[src/rtl/alu_pkg.sv]
// Shared ALU definitions: opcode encodings and opcode width.
package alu_pkg;

  localparam int OP_W = 3;

  localparam logic [OP_W-1:0] OP_ADD    = 3'b000;
  localparam logic [OP_W-1:0] OP_SUB    = 3'b001;
  localparam logic [OP_W-1:0] OP_XOR    = 3'b010;
  localparam logic [OP_W-1:0] OP_AND    = 3'b011;
  localparam logic [OP_W-1:0] OP_OR     = 3'b100;
  localparam logic [OP_W-1:0] OP_MULT   = 3'b101;
  localparam logic [OP_W-1:0] OP_LSHIFT = 3'b110;
  localparam logic [OP_W-1:0] OP_RSHIFT = 3'b111;

endpackage

[src/rtl/rr_pick.sv]
// Combinational round-robin pick: first valid requester at or above ptr,
// wrapping around.
module rr_pick #(
  parameter int NUM_REQ = 4,
  parameter int ID_W    = $clog2(NUM_REQ)
) (
  input  logic [NUM_REQ-1:0] req_valid,
  input  logic [ID_W-1:0]    ptr,
  output logic               any,
  output logic [ID_W-1:0]    winner
);

  logic [ID_W-1:0] idx;

  // Scan from farthest to nearest so the nearest valid wins.
  always_comb begin
    any    = 1'b0;
    winner = '0;
    idx    = '0;
    for (int k = NUM_REQ - 1; k >= 0; k--) begin
      idx = ptr + ID_W'(k);
      if (req_valid[idx]) begin
        any    = 1'b1;
        winner = idx;
      end
    end
  end

endmodule

[src/rtl/alu_req_sched.sv]
// Round-robin scheduler sharing one registered ALU among NUM_REQ
// requesters, with a 2-entry tagged response FIFO.
module alu_req_sched
  import alu_pkg::*;
#(
  parameter int DATA_WIDTH = 8,
  parameter int NUM_REQ    = 4,
  parameter int ID_W       = $clog2(NUM_REQ)
) (
  input  logic                          clk,
  input  logic                          rst_n,
  input  logic [NUM_REQ-1:0]            req_valid,
  output logic [NUM_REQ-1:0]            req_ready,
  input  logic [OP_W*NUM_REQ-1:0]       req_opcode,
  input  logic [DATA_WIDTH*NUM_REQ-1:0] req_a,
  input  logic [DATA_WIDTH*NUM_REQ-1:0] req_b,
  output logic [OP_W-1:0]               alu_opcode,
  output logic [DATA_WIDTH-1:0]         alu_operand_a,
  output logic [DATA_WIDTH-1:0]         alu_operand_b,
  input  logic [2*DATA_WIDTH-1:0]       alu_result,
  output logic                          rsp_valid,
  input  logic                          rsp_ready,
  output logic [ID_W-1:0]               rsp_id,
  output logic [2*DATA_WIDTH-1:0]       rsp_result,
  output logic                          busy
);

  localparam int RW = 2 * DATA_WIDTH;

  logic            f;
  logic [ID_W-1:0] f_id;
  logic [ID_W-1:0] ptr;
  logic [1:0]      cnt;
  logic            wr_p;
  logic            rd_p;
  logic [ID_W-1:0] ent_id  [2];
  logic [RW-1:0]   ent_res [2];

  logic            any;
  logic [ID_W-1:0] winner;
  logic [2:0]      occ;
  logic            pop;
  logic            issue;
  int unsigned     sel;

  rr_pick #(
    .NUM_REQ (NUM_REQ),
    .ID_W    (ID_W)
  ) u_pick (
    .req_valid (req_valid),
    .ptr       (ptr),
    .any       (any),
    .winner    (winner)
  );

  assign occ = {1'b0, cnt} + {2'b0, f};
  assign pop = rsp_valid & rsp_ready;
  // A slot must exist for every result in flight; reset blocks issue.
  assign issue = rst_n & any & ((occ - {2'b0, pop}) <= 3'd1);
  assign sel = int'(winner);

  always_comb begin
    req_ready     = '0;
    alu_opcode    = '0;
    alu_operand_a = '0;
    alu_operand_b = '0;
    if (issue) begin
      req_ready[winner] = 1'b1;
      alu_opcode    = req_opcode[sel*OP_W +: OP_W];
      alu_operand_a = req_a[sel*DATA_WIDTH +: DATA_WIDTH];
      alu_operand_b = req_b[sel*DATA_WIDTH +: DATA_WIDTH];
    end
  end

  assign rsp_valid  = (cnt != 2'd0);
  assign rsp_id     = ent_id[rd_p];
  assign rsp_result = ent_res[rd_p];
  assign busy       = (occ != 3'd0);

  always_ff @(posedge clk or negedge rst_n) begin
    if (!rst_n) begin
      f          <= 1'b0;
      f_id       <= '0;
      ptr        <= '0;
      cnt        <= '0;
      wr_p       <= 1'b0;
      rd_p       <= 1'b0;
      ent_id[0]  <= '0;
      ent_id[1]  <= '0;
      ent_res[0] <= '0;
      ent_res[1] <= '0;
    end else begin
      f <= issue;
      if (issue) begin
        f_id <= winner;
        ptr  <= winner + 1'b1;
      end
      if (f) begin
        ent_id[wr_p]  <= f_id;
        ent_res[wr_p] <= alu_result;
        wr_p          <= ~wr_p;
      end
      if (pop) begin
        rd_p <= ~rd_p;
      end
      cnt <= cnt + {1'b0, f} - {1'b0, pop};
    end
  end

endmodule

[config.mk]
export PLATFORM = asap7
export DESIGN_NAME = alu_req_sched
export DESIGN_NICKNAME = d
export VERILOG_FILES = /design/src/rtl/alu_pkg.sv /design/src/rtl/rr_pick.sv /design/src/rtl/alu_req_sched.sv
export SDC_FILE = /design/constraint.sdc
export NUM_CORES = 1
export LEC_CHECK = 0
export ABC_CLOCK_PERIOD_IN_PS = 650
export BUFFER_PORTS_ARGS = -buffer_cell BUFx2_ASAP7_75t_R
export CORE_ASPECT_RATIO = 1.75
export CORE_MARGIN = 1
export CORE_UTILIZATION = 45
export CORNER = TC
export DETAILED_ROUTE_END_ITERATION = 10
export PLACE_DENSITY = 0.73
export SETUP_SLACK_MARGIN = 5.0
export SLEW_MARGIN = 0
export SYNTH_ARGS = -nofsm -noshare
export SYNTH_HDL_FRONTEND = slang
export SYNTH_SLANG_ARGS = --single-unit
[constraint.sdc]
# times in ps, capacitances in fF
create_clock -name clk -period 650 [get_ports clk]
set_clock_uncertainty 15 [all_clocks]
set_input_delay 195 -clock clk [delete_from_list [all_inputs] [get_ports clk]]
set_output_delay 195 -clock clk [all_outputs]
set_load 10 [all_outputs]
Word level (Yosys, flattened, before mapping) --
Cells that the tools add are included. W data, S select, Z words.
Word-level totals: output and inout bits 43, flip-flop bits (word level) 45, input bits 99
Operators by class: add/subtract/negate cells 8, bitwise operators 7, mux-type cells 34, $lt $le $gt $ge 10, multiply operators 1, shift-type cells 3, reductions and logical operators 4
Operator list (number):
- $mux W16 | 4
- $shiftx A32 B6 Y8 | 2
- $bwmux W32 | 1
- $demux W16 S1 | 1
- $mux W2 | 8
- $mux W8 | 2
- $lt A2 B3 Y1 const B | 5
- $shiftx A12 B5 Y3 | 1
- $mux W1 | 9
- $bmux W1 S2 | 4
- $add A2 B1 Y2 const B | 2
- $add A2 B2 Y2 const B | 2
- $bwmux W4 | 1
- $ge A2 B2 Y1 const B | 2
- $mul A2 B2 Y4 const B | 1
- $mux W4 | 1
- $not A1 Y2 | 2
- $add A2 B1 Y3 | 1
- $and A1 B1 Y1 | 3
- $le A3 B1 Y1 const B | 1
- $mux W3 | 1
- $reduce_bool A3 Y1 | 1
- $sub A3 B1 Y3 | 1
- $add A2 B1 Y2 | 1
- 8 further kinds | 10

Longest topological paths before layout --
Gate-level depths: netlist (run 1).
word-level depth 12, gate-level depth with buffers 7, mapped depth without buffers 5

Hierarchy --
Synthesis (run 1) repeated with hierarchy kept, for this count alone.
Second synthesis, totals: cell total of the unflattened synthesis 366, area, all modules 47.808 µm²
Modules (own cells, without submodules):
- alu_req_sched | seq. area each 17.059 µm², area an instance 46.525 µm², instances 1, cells each 352
- rr_pick | seq. area each 0.000 µm², area an instance 1.283 µm², instances 1, cells each 14

Worst setup path after synthesis (run 1) --
No wires, ideal clock.
kind input port to output port, start point input port req_valid[1], end point output port alu_opcode[0], stages on the path 7, slack 50.0 ps, required time 440.0 ps, arrival 390.0 ps, cells stage by stage AO21x1 > NAND2x1 > BUFx6f > OA21x2 > BUFx2 > AND3x1 > OA31x2
Between the ends: longest elaborated chain between the ends 9
RTL lines:
- start: declaration | RTL line alu_req_sched.sv:12 | input logic [NUM_REQ-1:0] req_valid,
- $bmux W1 S2 | RTL line rr_pick.sv:22 | if (req_valid[idx]) begin
- $mux W1 (not written as such) | RTL line rr_pick.sv:22
- $mux W2 or $mux W1 (tied branches) (4 in a row) | RTL line rr_pick.sv:22
- $mul A2 B2 Y4 or $and A1 B1 Y1 (tied branches) | RTL line alu_req_sched.sv:69, alu_req_sched.sv:59
- $shiftx A12 B5 Y3 or $and A1 B1 Y1 (tied branches) | RTL line alu_req_sched.sv:69, alu_req_sched.sv:59
- $mux W3 * | RTL line alu_req_sched.sv:67 | if (issue) begin
- end: declaration | RTL line alu_req_sched.sv:17 | output logic [OP_W-1:0] alu_opcode,
Every way passes the cells marked *; elsewhere a longest branch is shown, timed or not. The select of a mux whose other input is x is not followed.

Worst setup path in the final report (run 1) --
start point input port req_valid[0], end point output port alu_operand_b[4]
Between the ends: longest elaborated chain between the ends 9
RTL lines:
- branches (longest 8 deep; another with $shiftx A32 B6 Y8)
- $mux W8 * | RTL line alu_req_sched.sv:67
- end: declaration | RTL line alu_req_sched.sv:19 | output logic [DATA_WIDTH-1:0] alu_operand_b,
Every way passes the cells marked *. The select of a mux whose other input is x is not followed.

==> results of run 1 <==
[repair_timing]
| item | 4_1_cts | 5_1_grt |
|---|---|---|
| pin swaps | 1 | 1 |
| hold buffers | 0 | 0 |
| resized for setup | 0 | 14 |
| setup endpoints to repair | 1 | 19 |
[layer usage]
layer  GRT usage, %  vias to the layer above
M3             18.6                      289
M2             17.5                     2185
M7                0                        -
M1                -                     1627
M5             5.54                        2
M4             4.71                       66
M6                0                        0
[worst max-delay path: cells and delay by family]
kind / cells / cell delay (ps)
buffers and inverters: 3 / 94
AOI/OAI and AO/OA: 3 / 83
and+or+nand+nor: 2 / 56
[how the worst min path moves through the flow]
stage / start / endpoint / slack (ps)
after global routing: ent_id[3]$_DFFE_PN0P_ / ent_id[3]$_DFFE_PN0P_ / 49
after detailed placement: ent_id[3]$_DFFE_PN0P_ / ent_id[3]$_DFFE_PN0P_ / 45
after CTS: ent_id[3]$_DFFE_PN0P_ / ent_id[3]$_DFFE_PN0P_ / 45
after floorplan: ent_id[2]$_DFFE_PN0P_ / ent_id[2]$_DFFE_PN0P_ / 43
after global placement: ent_id[3]$_DFFE_PN0P_ / ent_id[3]$_DFFE_PN0P_ / 45
final: ent_id[3]$_DFFE_PN0P_ / ent_id[3]$_DFFE_PN0P_ / 44
[layout make-up]
type | instances | share of cell area, %
Timing Repair Buffer | 154 | 18.1
Inverter | 27 | 1.82
Multi-Input combinational cell | 269 | 45.9
Tie cell | 45 | 2.96
Clock buffer | 7 | 0.986
Clock inverter | 1 | 0.131
Sequential cell | 45 | 25.6
Tap cell | 104 | 4.56
[registers in the layout (all words and copies together) (netlist names)]
signal   cells
ent_res     32
f            1
cnt          2
wr_p         1
rd_p         1
ent_id       4
ptr          2
f_id         2
[stage by stage]
stage          cells  utilization [%]  hold slack (ps)
3_5_place_dp     644             57.7             45.4
4_1_cts          652             58.4             44.6
3_3_place_gp     644             57.7             45.3
6_report         652             58.5             44.4
2_1_floorplan    422                -             43.4
5_1_grt          652             58.5             48.6
[cell usage in the layout, fill, tap and decap left out, types with 25 or more instances in the layout]
master / n
AND3x1: 48
AO21x1: 34
BUFx2: 129
DFFASRHQNx1: 45
INVx1: 25
NAND2x1: 27
NOR2x1: 32
OA21x2: 46
OA31x2: 38
TIEHIx1: 45
[cell families (layout without fill, tap and decap cells)]
group / after synthesis / after routing / share of synthesized area, %
buffers and inverters: 63 / 189 / 9.15
DFF: 45 / 45 / 32.5
and+or+nand+nor: 119 / 119 / 19.9
other: 1 / 45 / 0.0834
xor gates and xnor gates: 4 / 4 / 1.25
AOI/OAI and AO/OA: 146 / 146 / 37.0
[report_power, final]
group	internal, mW	total [mW]	switching (mW)
clock network	0.0177	0.0426	0.0249
logic	0.200	0.512	0.312
registers	0.137	0.173	0.0359
total	0.355	0.728	0.373
==> reports/results.tsv, run 1 <==
stage	metric	value	unit
setup_path	path_class	in2out	
clock_tree	root_buffer	BUFx4	
synth	avgSynthCellArea	0.139	um2
drt	drc	0	
drt	route.m3.wl	601	um
power_and_ir_drop	p_total	0.728	mW
floorplanning	rows	52	
run	drv_cap	0	
place	io_buffers	141	
drt	num_vias	4169	
setup_path	ff2ff_path_depth	4	
sta	hold_viol	0	
final_layout	syn2layout_area_growth	27.0	%
setup_path	worstPathRequired	440	ps
sta	relSlewSlack	57.0	%
drt	drtAntennaViolNets	0	
synth	async_reset_ff_share	100	%
place	dpl_worst_slack	4.50	ps
sta	period_minus_slack	644	ps
sta	fin_tns_setup	0	ps
sta	finalMaxSlewViolations	0	
final_layout	seq_area	17.1	um2
drt	routed_wirelength	1250	um
synth	synth-main-ff-cell	DFFASRHQNx1	
power_and_ir_drop	irDropWorstVdd	3260	uV
sta	fmax	1550	MHz
synth	ys_warn_count	1	
final_layout	final_area	66.6	um2
clock_tree	postCtsSetupBuffers	0	
global_route	grt_pass1_wl	1980	um
clock_tree	cts_buffers	5	
final_layout	drive_gt1_share	51.1	%
setup_path	crit_top_cell	BUFx2	
clock_tree	clk_pin_slew	23	ps
synth	yosys-top-cells-count	48 x AND3x1, 46 x OA21x2, 45 x DFFASRHQNx1, 38 x OA31x2, 34 x AO21x1	
setup_path	end_kind	output pin	
global_route	grt_max_degree	46	
clock_tree	clock-sinks	45	
setup_path	critPathCapture	alu_operand_b[4]	
final_layout	final.fill_count	631	
global_route	grt_pass1_vias	4154	
setup_path	cp_cell_sequence	BUFx2 > AND2x2 > AO21x1 > AOI221x1 > BUFx6f > AND3x1 > OA31x2 > BUFx2	
sta	tightest_slew	138	ps
global_route	track_usage	9.41	%
synth	ys_ff_latch	45	
sta	setup-violations-final	0	
drt	wl_m2	371	um
setup_path	crit_fanout	24	
sta	rsz0062_at_grt	true	
power_and_ir_drop	p_leak	45.8	nW
floorplanning	start_util	46.1	%
final_layout	nets	646	
setup_path	worstPathArrival	434	ps
drt	wl_per_cell	1.91	um
clock_tree	cts.htree.levels	2	
clock_tree	clk_path_buf_depth	2	
drt	routed_via_density	6.39	
setup_path	rr_endpoint	ent_res[28]$_DFFE_PN0P_	
status	status	complete, no violations	
floorplanning	dieWidth	10.2	um
place	gp_congestion	0.553	
power_and_ir_drop	power_density	10900	nW/um2
synth	synth_cells	378	
sta	fin_crit_sh	99.1	%
global_route	grt_overflow_total	0	
synth	ys_seq_area_share	32.5	%
setup_path	cp_slowest_cell	BUFx2	
worst_hold_path	hold_depth	1	
synth	synthDominantCellAreaShare	32.5	%
setup_path	r2r_slack	366	ps
drt	first_pass_iters	4	
setup_path	r2r-start	f$_DFF_PN0_	
floorplanning	die_area	165	um2
synth	syn_area	52.4	um2
place	placedInstanceArea	65.6	um2
synth	synth_top_area_cell	DFFASRHQNx1	
floorplanning	dieHeight	16.3	um
place	place_hpwl	978	um
synth	yosys-top-cells-area	DFFASRHQNx1 33%, OA31x2 16%, OA21x2 9.0%	
final_layout	n_antenna_cell	0	
worst_hold_path	hold_path.class	reg2reg	
sta	setup_slack	6.03	ps
setup_path	worstSetupStartpointType	input pin	
synth	synth_cell_types	31	
floorplanning	num_io_pins	142	
final_layout	multi_input_area	30.5	um2
drt	drt_iter0_drc	90	
setup_path	crit_start	req_valid[0]	
floorplanning	coreArea	114	um2
drt	top_layer	M6	
drt	wl_m4	167	um
clock_tree	cts_tree	built	
clock_tree	clock_latency	57	ps
synth	synth_most_common_cell	AND3x1	
setup_path	max_stage_delay	37	ps
Power figures use the tool's default switching activity.
==> inputs of run 2 (changes only) <==
--- a/config.mk
+++ b/config.mk
@@ -9,12 +9,13 @@
 export BUFFER_PORTS_ARGS = -buffer_cell BUFx2_ASAP7_75t_R
 export CORE_ASPECT_RATIO = 1.75
 export CORE_MARGIN = 1
-export CORE_UTILIZATION = 45
+export CORE_UTILIZATION = 37
 export CORNER = TC
 export DETAILED_ROUTE_END_ITERATION = 10
-export PLACE_DENSITY = 0.73
+export GPL_TIMING_DRIVEN = 0
+export PLACE_DENSITY = 0.63
 export SETUP_SLACK_MARGIN = 5.0
-export SLEW_MARGIN = 0
+export SLEW_MARGIN = 20
 export SYNTH_ARGS = -nofsm -noshare
 export SYNTH_HDL_FRONTEND = slang
 export SYNTH_SLANG_ARGS = --single-unit
==> reports/results.tsv, run 2 (synthesis results as in run 1) <==
stage	metric	value	unit	change
status	status	complete, no violations		unchanged
global_route	track_usage	8.98	%	was 9.41%
place	dpl_worst_slack	-32.2	ps	was 4.50 ps
setup_path	cp_top_family	compound AO/OA/AOI/OAI gates		was buffers and inverters
setup_path	worstSetupStartpointType	input pin		unchanged
power_and_ir_drop	p_total	0.780	mW	was 0.728 mW
clock_tree	clk_path_buf_depth	2		unchanged
worst_hold_path	holdPathEnd	ent_id[2]$_DFFE_PN0P_		was ent_id[3]$_DFFE_PN0P_
floorplanning	start_util	37.3	%	was 46.1%
final_layout	fin_util	50.5	%	was 58.5%
final_layout	reg_top3	ent_res x32, ent_id x4		unchanged
drt	drtAntennaViolNets	0		unchanged
clock_tree	clk_pin_slew	26	ps	was 23 ps
place	placedInstanceArea	68.0	um2	was 65.6 um2
setup_path	r2r-start	f$_DFF_PN0_		unchanged
clock_tree	cts.htree.levels	2		unchanged
setup_path	rr_endpoint	ent_res[29]$_DFFE_PN0P_		was ent_res[28]$_DFFE_PN0P_
final_layout	syn2layout_area_growth	35.1	%	was 27.0%
sta	setup_slack	10.3	ps	was 6.03 ps
worst_hold_path	hold_path.class	reg2reg		unchanged
clock_tree	clock-sinks	45		unchanged
final_layout	final.fill_count	789		was 631
drt	top_layer	M5		was M6
sta	relSlewSlack	62.5	%	was 57.0%
sta	setup-violations-final	0		unchanged
place	io_buffers	141		unchanged
clock_tree	root_buffer	BUFx4		unchanged
floorplanning	rows	58		was 52
final_layout	largest_reg_flops	32		unchanged
drt	route.m3.wl	777	um	was 601 um
power_and_ir_drop	irDropWorstVdd	3210	uV	was 3260 uV
setup_path	cp_cell_sequence	BUFx2 > AND3x1 > AO221x2 > BUFx12f > BUFx12f > OA31x2 > OA21x2 > OA31x2 > BUFx3		was BUFx2 > AND2x2 > AO21x1 > AOI221x1 > BUFx6f > AND3x1 > OA31x2 > BUFx2
final_layout	n_antenna_cell	0		unchanged
setup_path	path_buf_inv	4		was 3
setup_path	worstPathRequired	440	ps	about the same
global_route	grt_pass1_vias	4446		was 4154
place	place_hpwl	1180	um	was 978 um
setup_path	end_kind	output pin		unchanged
final_layout	layoutNonFillerInstCount	692		was 652
floorplanning	die_area	195	um2	was 165 um2
setup_path	cp_slowest_cell	AO221x2		was BUFx2
sta	holdWs	44.3	ps	was 44.4 ps
drt	wl_m4	114	um	was 167 um
sta	tightest_slew	120	ps	was 138 ps
drt	wl_m2	456	um	was 371 um
sta	fmax	1560	MHz	was 1550 MHz
setup_path	max_stage_delay	42	ps	was 37 ps
drt	routed_via_density	6.40		was 6.39
sta	period_minus_slack	640	ps	was 644 ps
sta	rsz0062_at_grt	false		was true
drt	first_pass_iters	3		was 4
worst_hold_path	hold_depth	1		unchanged
final_layout	drive_gt1_share	53.5	%	was 51.1%
clock_tree	clock_latency	57	ps	about the same
worst_hold_path	hold_start	ent_id[2]$_DFFE_PN0P_		was ent_id[3]$_DFFE_PN0P_
power_and_ir_drop	power_density	11000	nW/um2	was 10900 nW/um2
drt	drc	0		unchanged
setup_path	ff2ff_path_depth	6		was 4
floorplanning	num_io_pins	142		unchanged
setup_path	worstPathArrival	430	ps	was 434 ps
clock_tree	cts_buffers	5		unchanged
final_layout	regMostFlops	ent_res		unchanged
drt	routed_wirelength	1460	um	was 1250 um
sta	fin_crit_sh	98.4	%	was 99.1%
sta	finalMaxSlewViolations	0		unchanged
floorplanning	coreArea	140	um2	was 114 um2
place	gp_congestion	0.535		was 0.553
drt	wl_per_cell	2.10	um	was 1.91 um
global_route	grt_pass1_wl	2240	um	was 1980 um
drt	drt_iter0_drc	130		was 90
final_layout	nets	674		was 646
setup_path	r2r_slack	353	ps	was 366 ps
floorplanning	dieHeight	17.7	um	was 16.3 um
setup_path	path_class	in2out		unchanged
final_layout	layout_commonest_cell	BUFx2		unchanged
sta	fin_tns_setup	0	ps	unchanged
global_route	grt_overflow_total	0		unchanged
power_and_ir_drop	p_leak	52.2	nW	was 45.8 nW
run	drv_cap	0		unchanged
final_layout	final_area	70.9	um2	was 66.6 um2
final_layout	final_cell_mix	139 x BUFx2, 48 x AND3x1, 46 x OA21x2		was 129 x BUFx2, 48 x AND3x1, 46 x OA21x2
place	dp_cells	679		was 644
global_route	grt_max_degree	47		was 46
floorplanning	dieWidth	11.0	um	was 10.2 um
sta	hold_viol	0		unchanged
drt	num_vias	4431		was 4169
setup_path	crit_fanout	10		was 24
clock_tree	cts_tree	built		unchanged
-- run 2: worst max path at each step --
stage / to / cells after the start / startpoint / slack [ps]
after CTS: alu_operand_a[0] / 9 / req_valid[0] / 3
after global placement: alu_operand_a[0] / 5 / rst_n / -30
after floorplan: alu_opcode[0] / 7 / req_valid[1] / 50
final: alu_operand_b[4] / 9 / req_valid[0] / 10
after global routing: alu_operand_a[1] / 9 / req_valid[0] / 5
after detailed placement: alu_operand_a[0] / 5 / rst_n / -32
-- run 2: final cells by class --
class                      count  area, um2  area share (%)
buffer                        35       3.85            5.43
tie                           45       1.97            2.78
multi-input combinational    269       30.5            43.1
clock buffer                   7      0.656           0.926
tap                          116       3.38            4.77
sequential                    45       17.1            24.1
clock inverter                 1     0.0875           0.123
timing repair buffer         147       12.1            17.1
inverter                      27       1.21            1.71
-- run 2: worst reg2reg max path, delay by kind of cell (launching register included) --
family	cells	stage delay [ps]
buf+inv	3	113
flops	1	84
simple gates	2	50
compound gates	1	19
-- run 2: metal layers --
layer,up-vias,track usage [%]
M1,1683,-
M2,2377,16.5
M3,292,20.0
M4,79,2.42
M5,0,4.56
M6,0,0
M7,-,0
-- run 2: timing repair --
action / CTS / global route
hold buffers: 0 / 0
setup buffers: 1 / 5
setup endpoints to repair: 23 / 19
gates resized for setup: 30 / 32
-- run 2: report_power, final --
| group | leakage (nW) | switching [mW] | internal, mW | total, mW |
|---|---|---|---|---|
| sequential | 7.79 | 0.0341 | 0.137 | 0.171 |
| clock | 0.836 | 0.0265 | 0.0177 | 0.0443 |
| combinational | 43.5 | 0.330 | 0.235 | 0.564 |
| total | 52.2 | 0.390 | 0.390 | 0.780 |
==> inputs of run 3 (changes only) <==
--- a/config.mk
+++ b/config.mk
@@ -13,6 +13,7 @@
 export CORNER = TC
 export DETAILED_ROUTE_END_ITERATION = 10
 export GPL_TIMING_DRIVEN = 0
+export MAX_ROUTING_LAYER = M5
 export PLACE_DENSITY = 0.63
 export SETUP_SLACK_MARGIN = 5.0
 export SLEW_MARGIN = 20
==> reports/results.tsv, run 3 (synthesis results as in run 1) <==
stage	metric	value	unit	change
sta	fmax	1570	MHz	was 1560 MHz
drt	drc	0		unchanged
final_layout	drive_gt1_share	53.6	%	was 53.5%
global_route	grt_pass1_wl	2250	um	was 2240 um
sta	setup-violations-final	0		unchanged
setup_path	cp_top_family	buffers and inverters		was compound AO/OA/AOI/OAI gates
sta	finalMaxSlewViolations	0		unchanged
run	drv_cap	0		unchanged
final_layout	syn2layout_area_growth	34.8	%	was 35.1%
global_route	grt_max_degree	47		unchanged
final_layout	reg_top3	ent_res x32, ent_id x4		unchanged
sta	tightest_slew	120	ps	about the same
floorplanning	die_area	195	um2	unchanged
setup_path	worstPathRequired	440	ps	about the same
floorplanning	start_util	37.3	%	unchanged
global_route	grt_overflow_total	0		unchanged
final_layout	final_cell_mix	139 x BUFx2, 47 x AND3x1, 46 x OA21x2		was 139 x BUFx2, 48 x AND3x1, 46 x OA21x2
floorplanning	coreArea	140	um2	unchanged
setup_path	cp_cell_sequence	BUFx2 > INVx2 > AND4x1 > BUFx2 > OA31x2 > OA21x2 > OA31x2 > BUFx4f		was BUFx2 > AND3x1 > AO221x2 > BUFx12f > BUFx12f > OA31x2 > OA21x2 > OA31x2 > BUFx3
sta	hold_viol	0		unchanged
clock_tree	clk_pin_slew	26	ps	about the same
final_layout	nets	674		unchanged
setup_path	max_stage_delay	41	ps	was 42 ps
sta	fin_tns_setup	0	ps	unchanged
power_and_ir_drop	power_density	11000	nW/um2	about the same
drt	routed_wirelength	1460	um	about the same
clock_tree	cts_tree	built		unchanged
drt	first_pass_iters	3		unchanged
drt	wl_per_cell	2.11	um	was 2.10 um
setup_path	path_buf_inv	4		unchanged
power_and_ir_drop	p_leak	51.7	nW	was 52.2 nW
clock_tree	clock_latency	57	ps	about the same
final_layout	regMostFlops	ent_res		unchanged
setup_path	path_class	in2out		unchanged
place	io_buffers	141		unchanged
sta	rsz0062_at_grt	false		unchanged
final_layout	final.fill_count	788		was 789
clock_tree	root_buffer	BUFx4		unchanged
power_and_ir_drop	p_total	0.777	mW	was 0.780 mW
setup_path	worstPathArrival	428	ps	was 430 ps
drt	drt_iter0_drc	110		was 130
clock_tree	clock-sinks	45		unchanged
place	gp_congestion	0.597		was 0.535
power_and_ir_drop	irDropWorstVdd	3220	uV	was 3210 uV
setup_path	crit_fanout	10		unchanged
final_layout	layout_commonest_cell	BUFx2		unchanged
final_layout	n_antenna_cell	0		unchanged
setup_path	end_kind	output pin		unchanged
sta	setup_slack	12.2	ps	was 10.3 ps
worst_hold_path	hold_path.class	reg2reg		unchanged
global_route	grt_pass1_vias	4415		was 4446
floorplanning	dieHeight	17.7	um	unchanged
global_route	track_usage	11.7	%	was 8.98%
setup_path	worstSetupStartpointType	input pin		unchanged
setup_path	cp_slowest_cell	BUFx2		was AO221x2
drt	routed_via_density	6.36		was 6.40
final_layout	fin_util	50.4	%	was 50.5%
floorplanning	dieWidth	11.0	um	unchanged
floorplanning	rows	58		unchanged
drt	num_vias	4403		was 4431
sta	period_minus_slack	638	ps	was 640 ps
clock_tree	ctsHoldBuffers	0		unchanged
clock_tree	cts.htree.levels	2		unchanged
floorplanning	num_io_pins	142		unchanged
sta	fin_crit_sh	98.1	%	was 98.4%
place	dpl_worst_slack	-32.3	ps	was -32.2 ps
final_layout	largest_reg_flops	32		unchanged
status	status	complete, no violations		unchanged
clock_tree	clk_path_buf_depth	2		unchanged
drt	drtAntennaViolNets	0		unchanged
sta	relSlewSlack	62.4	%	was 62.5%
clock_tree	cts_buffers	5		unchanged
place	place_hpwl	1180	um	unchanged
-- run 3: cell count changes in the layout (fill, tap and decap cells not counted) --
| cell | before | now |
|---|---|---|
| BUFx6f | 24 | 19 |
| BUFx4f | 10 | 14 |
| AND3x1 | 48 | 47 |
| AND3x2 | 0 | 1 |
| BUFx3 | 9 | 10 |
-- run 3: where the power goes --
group          leakage (nW)  total [mW]  switching, mW  internal, mW
Clock                 0.836      0.0442         0.0265        0.0177
Combinational          43.1       0.562          0.329         0.232
Sequential             7.79       0.171         0.0341         0.137
-- run 3: final cells by class --
class	count	area, um2	area share (%)
Buffer	35	3.78	5.34
Sequential cell	45	17.1	24.1
Multi-Input combinational cell	269	30.5	43.2
Inverter	27	1.21	1.71
Clock inverter	1	0.0875	0.124
Tie cell	45	1.97	2.78
Tap cell	116	3.38	4.78
Timing Repair Buffer	147	12.0	17.0
Clock buffer	7	0.656	0.928
-- run 3: timing repair --
action                                  4_1_cts  5_1_grt
endpoints found under the setup margin       23       19
hold endpoints to repair                      0        0
setup buffers                                 1        5
gates resized for setup                      29       28
-- run 3: path summary, 6_finish.rpt --
check | to | depth (start not counted) | slack [ps] | startpoint
setup / recovery | alu_operand_b[3] | 8 | 12 | req_valid[3]
hold / removal | ent_id[2]$_DFFE_PN0P_ | 1 | 44 | ent_id[2]$_DFFE_PN0P_
setup reg to reg | ptr[0]$_DFFE_PN0P_ | 7 | 353 | ptr[1]$_DFFE_PN0P_
hold reg to reg | ent_id[2]$_DFFE_PN0P_ | 1 | 44 | ent_id[2]$_DFFE_PN0P_
max in group asynchronous | cnt[1]$_DFF_PN0_ | 1 | 456 | rst_n
min in group asynchronous | ent_res[25]$_DFFE_PN0P_ | 1 | 129 | rst_n
-- run 3: layer usage --
metal | routed length, um | vias to the layer above | global-route usage [%]
M5 | 98 | 0 | 4.19
M3 | 789 | 281 | 20.2
M2 | 460 | 2359 | 16.8
M4 | 109 | 81 | 2.28
M7 | 0 | - | -
M6 | 0 | 0 | -
M1 | - | 1682 | -
-- run 3: through the flow --
step | hold WS (ps) | cell area [um2] | cells
finish | 44.2 | 70.7 | 692
global placement | 45.0 | 68.0 | 679
CTS | 44.9 | 69.4 | 688
detailed placement | 45.9 | 68.0 | 679
global route | 46.0 | 70.7 | 692
floorplan | 43.4 | 54.4 | 422
-- run 3: worst reg2reg max path, stage delays in order, from the launching register on --
cell,delay (ps)
DFFASRHQNx1,88
INVx2,25
AO21x1,25
AOI221x1,22
BUFx6f,29
BUFx3,29
NAND2x1,22
OA21x2,25
